`config.mk`:
```
export PLATFORM = ihp-sg13g2
export DESIGN_NAME = triangle_vertex_sequencer_flat
export DESIGN_NICKNAME = d
export VERILOG_FILES = /design/src/rtl/triangle_vertex_sequencer_if.sv /design/src/rtl/triangle_vertex_sequencer.sv /design/src/flat_wrapper.sv
export SDC_FILE = /design/constraint.sdc
export NUM_CORES = 1
export LEC_CHECK = 0
export BUFFER_PORTS_ARGS = -buffer_cell sg13g2_buf_2
export CAP_MARGIN = 10
export CORE_MARGIN = 20
export CORE_UTILIZATION = 60
export DETAILED_ROUTE_END_ITERATION = 10
export PLACE_DENSITY = 0.86
export SETUP_SLACK_MARGIN = 0.3
export SYNTH_ARGS = -nofsm -noshare
export SYNTH_HDL_FRONTEND = slang
export SYNTH_SLANG_ARGS = --single-unit
```
`constraint.sdc`:
```
create_clock -name clk -period 3.3 [get_ports clk]
set_input_delay 0.495 -clock clk [delete_from_list [all_inputs] [get_ports clk]]
set_output_delay 0.495 -clock clk [all_outputs]
set_load 0.005 [all_outputs]
```
`src/rtl/triangle_vertex_sequencer_if.sv`:
```
// Bundle between the triangle vertex sequencer and its host/rasteriser:
// slot write port, playback control, status and the triangle stream.
interface triangle_vertex_sequencer_if #(
  parameter int COORD_W = 10,
  parameter int ADDR_W  = 3
);
  logic                   wr_en;
  logic [ADDR_W-1:0]      wr_addr;
  logic [6*COORD_W-1:0]   wr_data;
  logic                   wr_err;
  logic [ADDR_W:0]        num_tri;
  logic                   loop;
  logic                   start;
  logic                   stop;
  logic                   busy;
  logic                   tri_valid;
  logic                   tri_ready;
  logic [ADDR_W-1:0]      tri_idx;
  logic [COORD_W-1:0]     ax;
  logic [COORD_W-1:0]     ay;
  logic [COORD_W-1:0]     bx;
  logic [COORD_W-1:0]     by;
  logic [COORD_W-1:0]     cx;
  logic [COORD_W-1:0]     cy;
  logic                   done;

  // sequencer side: owns the triangle stream and status
  modport master (
    input  wr_en, wr_addr, wr_data, num_tri, loop, start, stop, tri_ready,
    output wr_err, busy, tri_valid, tri_idx, ax, ay, bx, by, cx, cy, done
  );

  // host / rasteriser side
  modport slave (
    output wr_en, wr_addr, wr_data, num_tri, loop, start, stop, tri_ready,
    input  wr_err, busy, tri_valid, tri_idx, ax, ay, bx, by, cx, cy, done
  );
endinterface

```
`src/rtl/triangle_vertex_sequencer.sv`:
```
// Writable triangle vertex store with a sequencer that streams the stored
// triangles in slot order over valid/ready, one-shot or looped.
module triangle_vertex_sequencer #(
  parameter int COORD_W = 10,
  parameter int DEPTH   = 8,
  parameter int ADDR_W  = 3,
  parameter int X_MAX   = 639,
  parameter int Y_MAX   = 479
) (
  input  logic                        clk,
  input  logic                        rst,
  triangle_vertex_sequencer_if.master bus
);

  localparam int DATA_W = 6 * COORD_W;
  localparam int CNT_W  = ADDR_W + 1;

  typedef enum logic [1:0] {
    IDLE    = 2'd0,
    FETCH   = 2'd1,
    PRESENT = 2'd2,
    FIN     = 2'd3
  } state_t;

  // Vertex pairs are packed {x,y} from the MSB end, so x fields sit at odd
  // COORD_W-sized positions counted from the LSB and y fields at even ones.
  function automatic logic coords_legal(input logic [DATA_W-1:0] d);
    logic               ok;
    logic [COORD_W-1:0] x;
    logic [COORD_W-1:0] y;
    ok = 1'b1;
    for (int k = 0; k < 3; k++) begin
      x = d[(2*k+1)*COORD_W +: COORD_W];
      y = d[(2*k)*COORD_W +: COORD_W];
      if (32'(x) > 32'(X_MAX)) begin
        ok = 1'b0;
      end else if (32'(y) > 32'(Y_MAX)) begin
        ok = 1'b0;
      end else begin
        ok = ok;
      end
    end
    return ok;
  endfunction

  logic [DATA_W-1:0]  mem_r [DEPTH];
  state_t             state_r;
  logic [ADDR_W-1:0]  idx_r;
  logic [CNT_W-1:0]   n_r;
  logic               loop_r;
  logic               busy_r;
  logic               done_r;
  logic               valid_r;
  logic               wr_err_r;
  logic [ADDR_W-1:0]  tri_idx_r;
  logic [DATA_W-1:0]  data_r;

  logic               wr_ok_s;
  logic [CNT_W-1:0]   num_clamped_s;
  logic               last_s;

  // write qualification, playback length clamp and last-slot detect
  always_comb begin
    wr_ok_s       = 1'b0;
    num_clamped_s = bus.num_tri;
    last_s        = 1'b0;
    if (bus.wr_en && (32'(bus.wr_addr) < 32'(DEPTH))) begin
      wr_ok_s = coords_legal(bus.wr_data);
    end else begin
      wr_ok_s = 1'b0;
    end
    if (32'(bus.num_tri) > 32'(DEPTH)) begin
      num_clamped_s = CNT_W'(DEPTH);
    end else begin
      num_clamped_s = bus.num_tri;
    end
    if ({1'b0, idx_r} == (n_r - CNT_W'(1))) begin
      last_s = 1'b1;
    end else begin
      last_s = 1'b0;
    end
  end

  // vertex store: no reset so contents survive rst; read-first on collision
  always_ff @(posedge clk) begin
    if (wr_ok_s) begin
      mem_r[bus.wr_addr] <= bus.wr_data;
    end
  end

  // one-cycle rejection flag for the previous cycle's write
  always_ff @(posedge clk) begin
    if (rst) begin
      wr_err_r <= 1'b0;
    end else begin
      wr_err_r <= bus.wr_en & ~wr_ok_s;
    end
  end

  // playback sequencer with registered stream and status outputs
  always_ff @(posedge clk) begin
    if (rst) begin
      state_r   <= IDLE;
      idx_r     <= '0;
      n_r       <= '0;
      loop_r    <= 1'b0;
      busy_r    <= 1'b0;
      done_r    <= 1'b0;
      valid_r   <= 1'b0;
      tri_idx_r <= '0;
      data_r    <= '0;
    end else begin
      done_r <= 1'b0;
      case (state_r)
        IDLE: begin
          if (bus.start && !bus.stop) begin
            n_r    <= num_clamped_s;
            loop_r <= bus.loop;
            idx_r  <= '0;
            busy_r <= 1'b1;
            if (num_clamped_s == CNT_W'(0)) begin
              state_r <= FIN;
              done_r  <= 1'b1;
            end else begin
              state_r <= FETCH;
            end
          end
        end
        FETCH: begin
          if (bus.stop) begin
            state_r <= IDLE;
            busy_r  <= 1'b0;
            valid_r <= 1'b0;
          end else begin
            data_r    <= mem_r[idx_r];
            tri_idx_r <= idx_r;
            valid_r   <= 1'b1;
            state_r   <= PRESENT;
          end
        end
        PRESENT: begin
          // stop outranks the handshake; an accepted triangle is simply dropped
          if (bus.stop) begin
            state_r <= IDLE;
            busy_r  <= 1'b0;
            valid_r <= 1'b0;
          end else if (bus.tri_ready) begin
            valid_r <= 1'b0;
            if (!last_s) begin
              idx_r   <= idx_r + ADDR_W'(1);
              state_r <= FETCH;
            end else if (loop_r) begin
              idx_r   <= '0;
              state_r <= FETCH;
            end else begin
              state_r <= FIN;
              done_r  <= 1'b1;
            end
          end
        end
        FIN: begin
          state_r <= IDLE;
          busy_r  <= 1'b0;
          valid_r <= 1'b0;
        end
        default: begin
          state_r <= IDLE;
          busy_r  <= 1'b0;
          valid_r <= 1'b0;
        end
      endcase
    end
  end

  assign bus.wr_err    = wr_err_r;
  assign bus.busy      = busy_r;
  assign bus.done      = done_r;
  assign bus.tri_valid = valid_r;
  assign bus.tri_idx   = tri_idx_r;
  assign bus.ax        = data_r[5*COORD_W +: COORD_W];
  assign bus.ay        = data_r[4*COORD_W +: COORD_W];
  assign bus.bx        = data_r[3*COORD_W +: COORD_W];
  assign bus.by        = data_r[2*COORD_W +: COORD_W];
  assign bus.cx        = data_r[1*COORD_W +: COORD_W];
  assign bus.cy        = data_r[0*COORD_W +: COORD_W];

endmodule

```
`src/flat_wrapper.sv`:
```
// flat-port wrapper written by rule: the top's interface ports become plain ports
module triangle_vertex_sequencer_flat 
#(
  parameter int COORD_W = 10,
  parameter int DEPTH   = 8,
  parameter int ADDR_W  = 3,
  parameter int X_MAX   = 639,
  parameter int Y_MAX   = 479
)
  (clk, rst, bus_wr_en, bus_wr_addr, bus_wr_data, bus_num_tri, bus_loop, bus_start, bus_stop, bus_tri_ready, bus_wr_err, bus_busy, bus_tri_valid, bus_tri_idx, bus_ax, bus_ay, bus_bx, bus_by, bus_cx, bus_cy, bus_done);
  triangle_vertex_sequencer_if #(.COORD_W(COORD_W), .ADDR_W(ADDR_W)) bus_i ();
  input  logic clk;
  input  logic rst;
  input wire logic [$bits(bus_i.wr_en)-1:0] bus_wr_en;
  input wire logic [$bits(bus_i.wr_addr)-1:0] bus_wr_addr;
  input wire logic [$bits(bus_i.wr_data)-1:0] bus_wr_data;
  input wire logic [$bits(bus_i.num_tri)-1:0] bus_num_tri;
  input wire logic [$bits(bus_i.loop)-1:0] bus_loop;
  input wire logic [$bits(bus_i.start)-1:0] bus_start;
  input wire logic [$bits(bus_i.stop)-1:0] bus_stop;
  input wire logic [$bits(bus_i.tri_ready)-1:0] bus_tri_ready;
  output wire logic [$bits(bus_i.wr_err)-1:0] bus_wr_err;
  output wire logic [$bits(bus_i.busy)-1:0] bus_busy;
  output wire logic [$bits(bus_i.tri_valid)-1:0] bus_tri_valid;
  output wire logic [$bits(bus_i.tri_idx)-1:0] bus_tri_idx;
  output wire logic [$bits(bus_i.ax)-1:0] bus_ax;
  output wire logic [$bits(bus_i.ay)-1:0] bus_ay;
  output wire logic [$bits(bus_i.bx)-1:0] bus_bx;
  output wire logic [$bits(bus_i.by)-1:0] bus_by;
  output wire logic [$bits(bus_i.cx)-1:0] bus_cx;
  output wire logic [$bits(bus_i.cy)-1:0] bus_cy;
  output wire logic [$bits(bus_i.done)-1:0] bus_done;
  assign bus_i.wr_en = bus_wr_en;
  assign bus_i.wr_addr = bus_wr_addr;
  assign bus_i.wr_data = bus_wr_data;
  assign bus_i.num_tri = bus_num_tri;
  assign bus_i.loop = bus_loop;
  assign bus_i.start = bus_start;
  assign bus_i.stop = bus_stop;
  assign bus_i.tri_ready = bus_tri_ready;
  assign bus_wr_err = bus_i.wr_err;
  assign bus_busy = bus_i.busy;
  assign bus_tri_valid = bus_i.tri_valid;
  assign bus_tri_idx = bus_i.tri_idx;
  assign bus_ax = bus_i.ax;
  assign bus_ay = bus_i.ay;
  assign bus_bx = bus_i.bx;
  assign bus_by = bus_i.by;
  assign bus_cx = bus_i.cx;
  assign bus_cy = bus_i.cy;
  assign bus_done = bus_i.done;
  triangle_vertex_sequencer #(.COORD_W(COORD_W), .DEPTH(DEPTH), .ADDR_W(ADDR_W), .X_MAX(X_MAX), .Y_MAX(Y_MAX)) u_core (.clk(clk), .rst(rst), .bus(bus_i));
endmodule
```
Yosys cells after proc, flatten, opt, wreduce, memory -nomap -nowiden
Memory sizes are Yosys's and may differ from the RTL's. A register that Yosys moved wholly into a read port is not among the register bits.
Cells that the tools add are included.
{ "totals": {"mem_count": 1, "reg_bits": 17, "mem_bits_rw": 480, "wordCells": 84} }
{ "op_classes": {"n_eq_ne": 10, "n_addsub": 2, "bitwise": 3, "n_reduce_logical": 13, "muxes": 39, "magnitude_cmp": 7} }
{ "memory_table": {"columns": ["memory", "depth", "word_bits", "read_ports", "rd_ports_with_merged_regs", "wr", "line_no", "text"], "rows": [
  ["u_core.mem_r", 8, 60, 1, 1, 1, "triangle_vertex_sequencer.sv:46", "logic [DATA_W-1:0] mem_r [DEPTH];"]
]} }
{ "op_table": {"columns": ["cell", "n"], "rows": [
  ["greater-than comparator 10 bit (second input constant)", 3],
  ["greater-than comparator 10 x 9 -> 1 bit (second input constant)", 3],
  ["two-way mux 1 bit", 21],
  ["two-way mux 3 bit", 5],
  ["two-way mux 2 bit", 7],
  ["AND reduction 2 bit", 5],
  ["case mux 2 bit (4 select lines)", 1],
  ["case mux 1 bit (3 select lines)", 2],
  ["case mux 3 bit (2 select lines)", 1],
  ["AND reduction 5 bit", 1],
  ["== test 2 bit (second input constant)", 2],
  ["== test 3 x 4 -> 1 bit", 1],
  ["greater-than comparator 4 bit (second input constant)", 1],
  ["logical NOT 4 bit", 1],
  ["two-way mux 4 bit", 1],
  ["!= test 2 x 1 -> 1 bit (second input constant)", 2],
  ["!= test 2 bit (second input constant)", 2],
  ["subtractor 4 x 1 -> 4 bit (second input constant)", 1],
  ["adder 3 x 1 -> 3 bit (second input constant)", 1],
  ["!= test 3 x 2 -> 1 bit (second input constant)", 1],
  ["!= test 3 bit (second input constant)", 1],
  ["nonzero test 3 bit", 1],
  ["== test 2 x 1 -> 1 bit (second input constant)", 1],
  ["logical NOT 2 bit", 1],
  ["other kinds (7)", 8]
]} }

Depth between registers and ports, before layout
Gate-level depths: netlist (run 1).
{ "logic_depth": {"depth_word": 10, "depth_mapped": 9} }

Worst setup path before layout (run 1)
OpenSTA, ideal clock, no wires.
{ "synth_path": {"kind": "input-to-reg", "start": "input bus_wr_data[17]", "end": "memory u_core.mem_r[7][39] (netlist bit)", "cell_stages": 9, "path_buffers": 4, "arrival_ns": 1.536, "setup_time_ns": 0.122, "setup_slack_ns": 1.642, "path_cell_list": "buf_16 > o21ai_1 > nand4_1 > buf_4 > nor4_2 > and3_1 > buf_8 > buf_8 > mux2_1"} }
{ "synth_via": {"elab_chain_cells": 9} }
{ "synth_rtl": {"columns": ["element", "line_no", "text"], "rows": [
  ["start, declared", "flat_wrapper.sv:16", "input wire logic [$bits(bus_i.wr_data)-1:0] bus_wr_data;"],
  ["greater-than comparator 10 bit", "triangle_vertex_sequencer.sv:35", "if (32'(x) > 32'(X_MAX)) begin"],
  ["two-way mux 1 bit", "triangle_vertex_sequencer.sv:35", null],
  ["two-way mux 1 bit", "triangle_vertex_sequencer.sv:37", "end else if (32'(y) > 32'(Y_MAX)) begin"],
  ["two-way mux 1 bit", "triangle_vertex_sequencer.sv:35", null],
  ["two-way mux 1 bit", "triangle_vertex_sequencer.sv:37", null],
  ["two-way mux 1 bit", "triangle_vertex_sequencer.sv:35", null],
  ["two-way mux 1 bit", "triangle_vertex_sequencer.sv:67", "if (bus.wr_en && (32'(bus.wr_addr) < 32'(DEPTH))) begin"],
  ["two-way mux 1 bit", "triangle_vertex_sequencer.sv:86", "if (wr_ok_s) begin"],
  ["two-way mux 1 bit (not written as such)", "triangle_vertex_sequencer.sv:87", "mem_r[bus.wr_addr] <= bus.wr_data;"],
  ["end, declared", "triangle_vertex_sequencer.sv:46", null]
]} }
No other way between the ends.

Final worst setup path (run 1)
{ "layout_path": {"start": "input bus_wr_data[17]", "end": "memory u_core.mem_r[7][12] (netlist bit)"} }
Same word-level chain as after synthesis.

==> metrics.md, run 1 <==
| Metric | Value |
|---|---|
| Share of cells above drive strength 1 | `0.108` |
| # Post-CTS Setup Buffers | `0` |
| Clock sinks | `557` |
| Hold-fix buffers at CTS | `0` |
| Die X | `318 µm` |
| Mapped Area | `46500 µm²` |
| DR vias | `14800` |
| CP dominant cell by count | `buf_1` |
| Post-route setup slack | `1.08 ns` |
| Num CTS Buffers | `87` |
| # diodes | `0` |
| Critical path required time | `3.50 ns` |
| Worst Tran Pin Value | `0.615 ns` |
| Cells after Synth | `1713` |
| Clock skew | `0.00641 ns` |
| Critical path startpoint category | `input pin` |
| GR Layer Usage Metal4 | `0.00112` |
| FP Rows | `72` |
| CP max FO | `8` |
| Tap Cells | `0` |
| Largest net degree at the start of global routing | `17` |
| Detailed Route Iter0 Violations | `637` |
| Worst ir drop on vdd | `4600 µV` |
| Cell breakdown of the critical path | `buf_2 > o21ai_1 > nand4_1 > nor4_2 > and3_1 > buf_1 > buf_1 > mux2_1` |
| Fillcell total | `2853` |
| Setup TNS | `0 ns` |
| GPL Wtd Cong | `0.496` |
| RSZ-0062 raised after global routing | `no` |
| Number of placed cells counting well taps | `2405` |
| Gr busiest metal | `Metal2` |
| Port-buffer cells | `140` |
| # DRC | `0` |
| Post-Route WL | `81000 µm` |
| Type of the most critical hold path | `reg2reg` |
| WL per Instance | `32.3 µm` |
| Overall Global Routing Usage | `0.103` |
| First-pass GRT wire length | `124000 µm` |
| Rel. slew slack | `0.755` |
| Lkg Pwr | `1700 nW` |
| Slowest stage cell, crit path | `nand4_1` |
| Worst-Skew Late Latency | `0.32 ns` |
| Worst setup EP type | `flip-flop` |
| Clock transition at path regs | `0.02 ns` |
| Failing checks | `fanout limit` |
| F_max | `451 MHz` |
| Max incr delay on CP | `0.30 ns` |
| TritonCTS clock tree | `done` |
| Final ANT Viol Nets | `0` |
| Post-DP Area | `50800 µm²` |
| Critical path class | `in2reg` |
| Post-route design area | `55200 µm²` |
| Die H | `318 µm` |
| Final worst-path cycle share | `0.671` |
| Overall die area | `101000 µm²` |
| TritonRoute pass-1 iters | `5` |
| Sequential element share of the synthesized area | `0.586` |
| Fin crit period | `2.22 ns` |
| Unique masters post-synth | `32` |
| Initial antenna violation count | `0` |
| Area delta synth->final | `18.6%` |
| Pins over their fanout limit | `1` |
| # IOs | `141` |
| Initial Util | `0.615` |
| Maxcap violations | `0` |
| Final #Nets | `2568` |
| Avg Cell Area, Syn | `27.2 µm²` |
| Vias per cell | `5.93` |
| CP arrival | `2.42 ns` |
| CTS root buffer | `buf_16` |
| Total gr overflow | `0` |
| Global Route Metal3 Usage | `0.159` |
| Yosys reg bits | `557` |
| Buf/Inv on CP | `3` |
| Final slew viol count | `0` |
| Placement Setup Slack | `0.723 ns` |
| DP HPWL | `60400 µm` |
| Clk buf depth | `3` |
| Status | `finished, violations left` |
| Endpoints failing hold | `0` |
| Final Total Pwr | `16.5 mW` |
| # resized after CTS | `0` |
| GRT Metal2 Usage | `0.262` |
| Warnings from Yosys | `1` |
| Post-Layout Cell Count | `2503` |
| Number of global-route vias before repair | `16400` |
| Setup-failing EPs final | `0` |
| PD cells | `299 nW/µm²` |
| Crit path max-delay family | `simple AND/OR/NAND/NOR gates` |
| Htree depth | `4` |
| Core Area | `75600 µm²` |
kinds of logic after synthesis:
family / after synthesis / synth area share
xor+xnor: 1 / 0.000312
buf+inv: 197 / 0.0545
other cells: 1 / 0.000156
flops: 557 / 0.586
simple gates: 289 / 0.0517
compound gates: 28 / 0.00585
mux: 640 / 0.301
layout by cell type, fill, tap and decap left out, drive strengths merged:
cell type / instances
mux4: 120
nand3: 4
or4: 2
nor3: 64
nor2: 130
o21ai: 11
nand3b: 3
nor2b: 12
buf: 423
and2: 21
or3: 1
nand4: 8
nand2: 31
tiehi: 557
nand2b: 6
dfrbpq: 557
a21oi: 11
and3: 1
xnor2: 1
a22oi: 3
a221oi: 1
nor4: 5
or2: 1
inv: 8
mux2: 520
a21o: 2
area by class of cell:
type,instances,area [µm²],area share
multi-input combinational,958,16700,0.303
inverter,8,43.5,0.000789
tie,557,4040,0.0733
clock buffer,98,4420,0.0802
sequential,557,27300,0.494
timing repair buffer,325,2690,0.0487
cells in the mapped netlist:
master / number / area (µm²)
dfrbpq_1: 557 / 27300
mux2_1: 520 / 9430
nor2_1: 130 / 943
mux4_1: 120 / 4570
buf_1: 100 / 726
nor3_1: 64 / 581
buf_8: 45 / 1060
nand2_1: 30 / 218
buf_2: 27 / 245
and2_1: 21 / 191
nor2b_1: 12 / 109
a21oi_1: 11 / 99.8
o21ai_1: 11 / 99.8
buf_4: 10 / 145
inv_1: 8 / 43.5
nand4_1: 8 / 87.1
buf_16: 7 / 318
nand2b_1: 6 / 54.4
nand3_1: 4 / 36.3
a22oi_1: 3 / 32.5
nand3b_1: 3 / 38.1
nor4_1: 3 / 32.7
a21o_1: 2 / 25.4
nor4_2: 2 / 43.5
or4_1: 2 / 29.0
a221oi_1: 1 / 14.5
and3_1: 1 / 12.7
nand2_2: 1 / 10.9
or2_1: 1 / 9.07
or3_1: 1 / 12.7
tiehi: 1 / 7.26
xnor2_1: 1 / 14.5
routing by layer:
metal | share of wire | routed length [µm] | up-vias
Metal1 | - | - | 7716
Metal2 | 0.56 | 45500 | 6957
Metal3 | 0.42 | 34200 | 170
Metal4 | 0.015 | 1200 | 0
Metal5 | 0 | 0 | -
flip-flops by register name (all words and copies together), names as in the netlist:
| name | cells |
|---|---|
| u_core.loop_r | 1 |
| u_core.mem_r | 480 |
| u_core.idx_r | 3 |
| u_core.bus.tri_idx | 3 |
| u_core.bus.busy | 1 |
| u_core.bus.tri_valid | 1 |
| u_core.n_r | 4 |
| u_core.state_r | 2 |
| u_core.bus.done | 1 |
| u_core.bus.wr_err | 1 |
| u_core.data_r | 60 |
worst paths after layout:
| path | to | from | slack [ns] | depth (start not counted) |
|---|---|---|---|---|
| worst max-delay path | u_core.mem_r[7][12] | bus_wr_data[17] | 1.08 | 8 |
| worst min-delay path | u_core.mem_r[1][29] | u_core.mem_r[1][29] | 0.27 | 1 |
| worst max register to register | u_core.data_r[11] | u_core.idx_r[2] | 1.51 | 7 |
| worst min register to register | u_core.mem_r[1][29] | u_core.mem_r[1][29] | 0.27 | 1 |
power by group:
part | switching (mW) | internal (mW)
combinational | 0.279 | 0.269
clock | 2.03 | 4.28
sequential | 0.104 | 9.54
stage by stage:
step | util | hold WS, ns
3_3_place_gp | 0.671 | 0.263
4_1_cts | 0.730 | 0.273
2_1_floorplan | - | 0.254
6_report | 0.730 | 0.272
3_5_place_dp | 0.671 | 0.265
5_1_grt | 0.730 | 0.285
Power figures use the tool's default switching activity.
==> run 2: changes to the inputs <==
- ABC_AREA: unset -> 1
- CORE_UTILIZATION: 60 -> 55
- PLACE_DENSITY: 0.86 -> 0.83
- clock period: 3.3 -> 2 ns (I/O delays scaled with it)
==> metrics.md, run 2 <==
| Metric | Value |
|---|---|
| Critical path required time | `2.18 ns (-1.32 ns)` |
| # IOs | `141 (unchanged)` |
| RSZ-0062 raised after global routing | `no` |
| Post-Route WL | `96600 µm (+19%)` |
| Hold path start | `bus_wr_en` |
| Setup-failing EPs final | `0 (unchanged)` |
| Port-buffer cells | `140 (unchanged)` |
| Tap Cells | `0 (unchanged)` |
| CTS root buffer | `buf_16` |
| WL per Instance | `25.3 µm (-22%)` |
| Area delta synth->final | `19.1%` |
| Failing checks | `fanout limit` |
| Most frequent cells in the layout | `624 x o21ai_1, 557 x dfrbpq_1, 557 x tiehi` |
| Slowest stage cell, crit path | `dfrbpq_1` |
| Pins over their fanout limit | `1 (unchanged)` |
| Cells after Synth | `2837 (+66%)` |
| Initial Util | `0.558 (-0.0576)` |
| # diodes | `0 (unchanged)` |
| Worst Tran Pin Value | `0.335 ns (-0.280 ns)` |
| Worst setup EP type | `flip-flop` |
| # DRC | `0 (unchanged)` |
| Clk buf depth | `3 (unchanged)` |
| Top cells by area, synth | `dfrbpq_1 56%, o21ai_1 12%, nand2_1 7.2%` |
| Endpoints failing hold | `0 (unchanged)` |
| CP arrival | `1.77 ns (-0.65 ns)` |
| Htree depth | `4 (unchanged)` |
| Sequential cell area | `27300 µm² (unchanged)` |
| TritonRoute pass-1 iters | `5 (unchanged)` |
| Final slew viol count | `0 (unchanged)` |
| Avg Cell Area, Syn | `17.3 µm² (-36%)` |
| Final ANT Viol Nets | `0 (unchanged)` |
| Largest register FFs | `480 (unchanged)` |
| Most common library cell in the layout ignoring fill and taps | `o21ai_1` |
| CP dominant cell by count | `buf_1` |
| PD cells | `493 nW/µm² (+65%)` |
| Synth top cells by count | `624 x o21ai_1, 557 x dfrbpq_1, 484 x nand2_1` |
| Sequential element share of the synthesized area | `0.556 (-0.0304)` |
| Die H | `339 µm (+6.4%)` |
| Footprint of the multi-input gates | `16300 µm² (-2.5%)` |
| F_max | `627 MHz` |
| Mapped Area | `49100 µm² (+5.5%)` |
| Setup TNS | `0 ns (unchanged)` |
| DP HPWL | `71500 µm (+18%)` |
| Yosys reg bits | `557 (unchanged)` |
| Initial antenna violation count | `0 (unchanged)` |
| Cell breakdown of the critical path | `inv_4 > buf_1 > buf_1 > buf_1 > nand3_1 > a21o_1 > a221oi_1` |
| Vias per cell | `5.67 (-4.3%)` |
| Final Total Pwr | `28.8 mW (+74%)` |
| Fin crit period | `1.59 ns` |
| Detailed Route Iter0 Violations | `1158 (+82%)` |
| Fin Hold WS | `0.134 ns (-0.138 ns)` |
| Overall die area | `115000 µm² (+13%)` |
| Top Registers | `u_core.mem_r x480, u_core.data_r x60, u_core.n_r x4` |
| CP max FO | `8 (unchanged)` |
| TritonCTS clock tree | `done` |
| Rel. slew slack | `0.866 (+0.111)` |
| Most used flip-flop cell after synthesis | `dfrbpq_1` |
| Num CTS Buffers | `87 (unchanged)` |
| Share of cells above drive strength 1 | `0.107 (-0.000952)` |
| Total gr overflow | `0 (unchanged)` |
| Status | `finished, violations left` |
| Critical path class | `reg2reg` |
| Clock transition at path regs | `0.02 ns (about the same)` |
| DR vias | `21600 (+46%)` |
| Reg-to-Reg Start | `u_core.idx_r[0]` |
| Die X | `339 µm (+6.4%)` |
| Largest net degree at the start of global routing | `17 (unchanged)` |
| Worst R2R Setup Slack | `0.41 ns (-1.10 ns)` |
| Yosys top cell by area | `dfrbpq_1` |
| Type of the most critical hold path | `in2reg` |
| Share of the synthesized area in the top cell type | `0.556 (-0.0304)` |
| Post-route setup slack | `0.406 ns (-0.678 ns)` |
| Clock skew | `0.00992 ns (+0.00351 ns)` |
| Max incr delay on CP | `0.26 ns (-0.04 ns)` |
| Maxcap violations | `0 (unchanged)` |
| FP Rows | `78 (+8.3%)` |
| Core Area | `88000 µm² (+16%)` |
| Most numerous cell in the Yosys netlist | `o21ai_1` |
| Fillcell total | `4147 (+45%)` |
| Unique masters post-synth | `31 (-3.1%)` |
| Overall Global Routing Usage | `0.108 (+0.00492)` |
| Final #Nets | `3881 (+51%)` |
| Number of global-route vias before repair | `21500 (+31%)` |
| Worst setup path startpoint | `u_core.idx_r[0]` |
| Hold-fix buffers at CTS | `0 (unchanged)` |
| Lkg Pwr | `2220 nW (+31%)` |
| Worst-Skew Late Latency | `0.33 ns (about the same)` |
| Clock sinks | `557 (unchanged)` |
| First-pass GRT wire length | `150000 µm (+20%)` |
| Critical path startpoint category | `flip-flop` |
| Worst ir drop on vdd | `12100 µV (+160%)` |
| Final worst-path cycle share | `0.797` |
| Placement Setup Slack | `0.121 ns (-0.602 ns)` |
| GPL Wtd Cong | `0.500 (+0.71%)` |
| Register with the most flip-flops | `u_core.mem_r` |
| Warnings from Yosys | `1 (unchanged)` |
-- run 2: area by class of cell --
| class | instances | area share |
|---|---|---|
| flip-flops and latches | 557 | 0.467 |
| multi-input cells | 1824 | 0.279 |
| repair buffers | 541 | 0.0858 |
| clock buffers | 98 | 0.0757 |
| tie cells | 557 | 0.0692 |
| inverters | 239 | 0.0238 |
-- run 2: repair_timing --
item | in CTS | in global routing
setup buffers | 0 | 0
endpoints found under the hold margin | 0 | 0
gates resized for setup | 0 | 3
endpoints found under the setup margin | 0 | 14
-- run 2: per-stage QoR --
step / cell area [µm²] / cells / utilization
2_1_floorplan: 53100 / 3393 / -
3_3_place_gp: 54000 / 3717 / 0.614
3_5_place_dp: 54000 / 3718 / 0.614
4_1_cts: 58400 / 3816 / 0.664
5_1_grt: 58400 / 3816 / 0.664
6_report: 58400 / 3816 / 0.664
-- run 2: final timing paths --
check / end / depth (start not counted)
min: u_core.bus.wr_err / 3
max: u_core.data_r[36] / 7
max reg2reg: u_core.data_r[36] / 7
min reg2reg: u_core.mem_r[5][49] / 1
-- run 2: cell families after synthesis --
group / synth area share
AOI/OAI and AO/OA: 0.173
muxes: 0.00555
buffers and inverters: 0.112
DFF: 0.556
and+or+nand+nor: 0.152
xor gates and xnor gates: 0.000591
other: 0.000148
-- run 2: worst max-delay path, delay by kind of cell, from the launching register on --
| kind | cells | cell delay (ns) |
|---|---|---|
| AOI/OAI and AO/OA | 2 | 0.31 |
| buffers and inverters | 4 | 0.73 |
| DFF | 1 | 0.26 |
| and+or+nand+nor | 1 | 0.14 |
-- run 2: per-layer routing --
| layer | global-route usage | routed length, µm |
|---|---|---|
| Metal3 | 0.167 | 41000 |
| Metal4 | 0.00260 | 3920 |
| Metal5 | 0 | 49 |
| Metal2 | 0.271 | 51700 |
-- run 2: power by group --
group | internal [mW] | switching, mW
Combinational | 0.784 | 1.47
Clock | 7.07 | 3.42
Sequential | 15.8 | 0.206
==> run 3: changes to the inputs <==
- clock period: 2 -> 1.45 ns (I/O delays scaled with it)
==> metrics.md, run 3 (synthesized netlist as in run 2, its figures left out) <==
| Metric | Value |
|---|---|
| Status | `finished, violations left` |
| Failing checks | `fanout limit, setup timing` |
| Tap Cells | `0 (unchanged)` |
| Number of placed cells counting well taps | `3753 (+0.94%)` |
| Critical path startpoint category | `input pin` |
| Worst Tran Pin Value | `0.299 ns (-0.0360 ns)` |
| DR vias | `26200 (+21%)` |
| Clock transition at path regs | `0.03 ns (about the same)` |
| PD cells | `625 nW/µm² (+27%)` |
| DP HPWL | `73100 µm (+2.2%)` |
| Top Registers | `u_core.mem_r x480, u_core.data_r x60, u_core.n_r x4` |
| Post-Layout Cell Count | `3929 (+3.0%)` |
| Core Area | `88000 µm² (unchanged)` |
| # diodes | `0 (unchanged)` |
| CP arrival | `1.70 ns (-0.07 ns)` |
| Buf/Inv on CP | `8 (+4)` |
| Critical path class | `in2reg` |
| Post-Route WL | `134000 µm (+39%)` |
| Final Total Pwr | `41.4 mW (+44%)` |
| Number of global-route vias before repair | `23000 (+7.1%)` |
| CTS root buffer | `buf_16` |
| Max incr delay on CP | `0.18 ns (-0.08 ns)` |
| Worst-Skew Late Latency | `0.33 ns (about the same)` |
| Port-buffer cells | `140 (unchanged)` |
| GPL Wtd Cong | `0.502 (+0.42%)` |
| Share of cells above drive strength 1 | `0.194 (+0.0870)` |
| TritonCTS clock tree | `done` |
| RSZ-0062 raised after global routing | `yes` |
| Most common library cell in the layout ignoring fill and taps | `o21ai_1` |
| Post-route setup slack | `-0.0712 ns (-0.478 ns)` |
| Die X | `339 µm (unchanged)` |
| Slowest stage cell, crit path | `and2_2` |
| Final slew viol count | `0 (unchanged)` |
| Setup TNS | `-1.23 ns (-1.23 ns)` |
| Critical path required time | `1.63 ns (-0.55 ns)` |
| Hold-fix buffers at CTS | `0 (unchanged)` |
| First-pass GRT wire length | `168000 µm (+13%)` |
| Endpoints failing hold | `0 (unchanged)` |
| Fin crit period | `1.52 ns` |
| Clock sinks | `557 (unchanged)` |
| Initial Util | `0.558 (unchanged)` |
| Most frequent cells in the layout | `624 x o21ai_1, 557 x tiehi, 554 x dfrbpq_1` |
| Die H | `339 µm (unchanged)` |
| Area delta synth->final | `34.8%` |
| Overall die area | `115000 µm² (unchanged)` |
| Initial antenna violation count | `0 (unchanged)` |
| Register with the most flip-flops | `u_core.mem_r` |
| CP max FO | `8 (unchanged)` |
| Pins over their fanout limit | `1 (unchanged)` |
| Worst ir drop on vdd | `22300 µV (+85%)` |
| Final #Nets | `3994 (+2.9%)` |
| Largest net degree at the start of global routing | `17 (unchanged)` |
| Fillcell total | `3082 (-26%)` |
| Overall Global Routing Usage | `0.122 (+0.0148)` |
| Detailed Route Iter0 Violations | `2532 (+120%)` |
| Crit path max-delay family | `buffers and inverters` |
| Clock skew | `0.00876 ns (-0.00117 ns)` |
| Rel. slew slack | `0.881 (+0.0144)` |
| Lkg Pwr | `2040 nW (-8.2%)` |
| Total gr overflow | `0 (unchanged)` |
| # IOs | `141 (unchanged)` |
| Final worst-path cycle share | `1.05` |
| Maxcap violations | `0 (unchanged)` |
| FP Rows | `78 (unchanged)` |
| WL per Instance | `34.2 µm (+35%)` |
| Clk buf depth | `3 (unchanged)` |
| Largest register FFs | `480 (unchanged)` |
| Vias per cell | `6.66 (+17%)` |
| # DRC | `0 (unchanged)` |
| Final ANT Viol Nets | `0 (unchanged)` |
| Worst setup EP type | `flip-flop` |
| Cell breakdown of the critical path | `buf_2 > inv_2 > nor4_2 > nand2_2 > buf_8 > nor3_2 > and2_2 > buf_1 > nand3_1 > buf_4 > buf_8 > buf_16 > buf_16 > o21ai_1` |
| F_max | `657 MHz` |
| Htree depth | `4 (unchanged)` |
| Num CTS Buffers | `87 (unchanged)` |
| Type of the most critical hold path | `in2reg` |
| TritonRoute pass-1 iters | `5 (unchanged)` |
| Setup-failing EPs final | `61 (+61)` |
==> run 3: cell count changes in the layout (fill, tap and decap cells not counted), sizes merged <==
cell and change:
buf +113
==> run 3: layout make-up <==
class                           count  area (µm²)  share of cell area
Clock buffer                       98        4420              0.0669
Inverter                          239        1480              0.0223
Multi-Input combinational cell   1824       16800               0.254
Sequential cell                   557       27300               0.413
Tie cell                          557        4040              0.0611
Timing Repair Buffer              654       12100               0.183
==> run 3: what timing repair did <==
item / CTS / global route
cloned: 0 / 0
pin swaps: 76 / 26
endpoints found under the hold margin: 0 / 0
endpoints found under the setup margin: 535 / 549
setup buffers: 38 / 40
resized for setup: 393 / 247
==> run 3: power by group <==
group	switching, mW	internal, mW
combinational	2.53	1.79
sequential	0.345	21.8
clock	5.09	9.76
==> run 3: worst paths after layout <==
kind | start | to | slack [ns] | depth (start not counted)
setup / recovery | bus_wr_en | u_core.mem_r[0][1] | -0.07 | 14
hold / removal | rst | u_core.data_r[49] | 0.08 | 2
setup reg to reg | u_core.idx_r[0] | u_core.data_r[42] | 0.04 | 9
hold reg to reg | u_core.mem_r[0][9] | u_core.mem_r[0][9] | 0.27 | 1
==> run 3: worst reg2reg max path, stage delays in order, from the launching register on <==
cell and delay, ns:
dfrbpq_2 0.26, inv_8 0.07, nor2_2 0.08, buf_8 0.14
buf_1 0.12, buf_8 0.08, nand3_1 0.09, o21ai_1 0.06
nor2_1 0.06, a221oi_1 0.24
==> run 3: per-layer routing <==
metal   GRT usage  vias up  routed length (µm)
Metal5          0        -                 457
Metal3      0.175     2112               49200
Metal4     0.0124       77               17600
Metal1          -    11500                   -
Metal2      0.319    12400               67100
==> run 3: through the flow <==
stage	instance area, µm²	worst slack, ns	hold WS [ns]	util
global route	66200	-0.0927	0.00724	0.751
finish	66200	-0.0712	0.0758	0.751
CTS	63400	0.181	0.0275	0.720
floorplan	53100	0.232	0.254	-
detailed placement	55300	-0.388	0.266	0.628
global placement	55300	-0.295	0.266	0.628
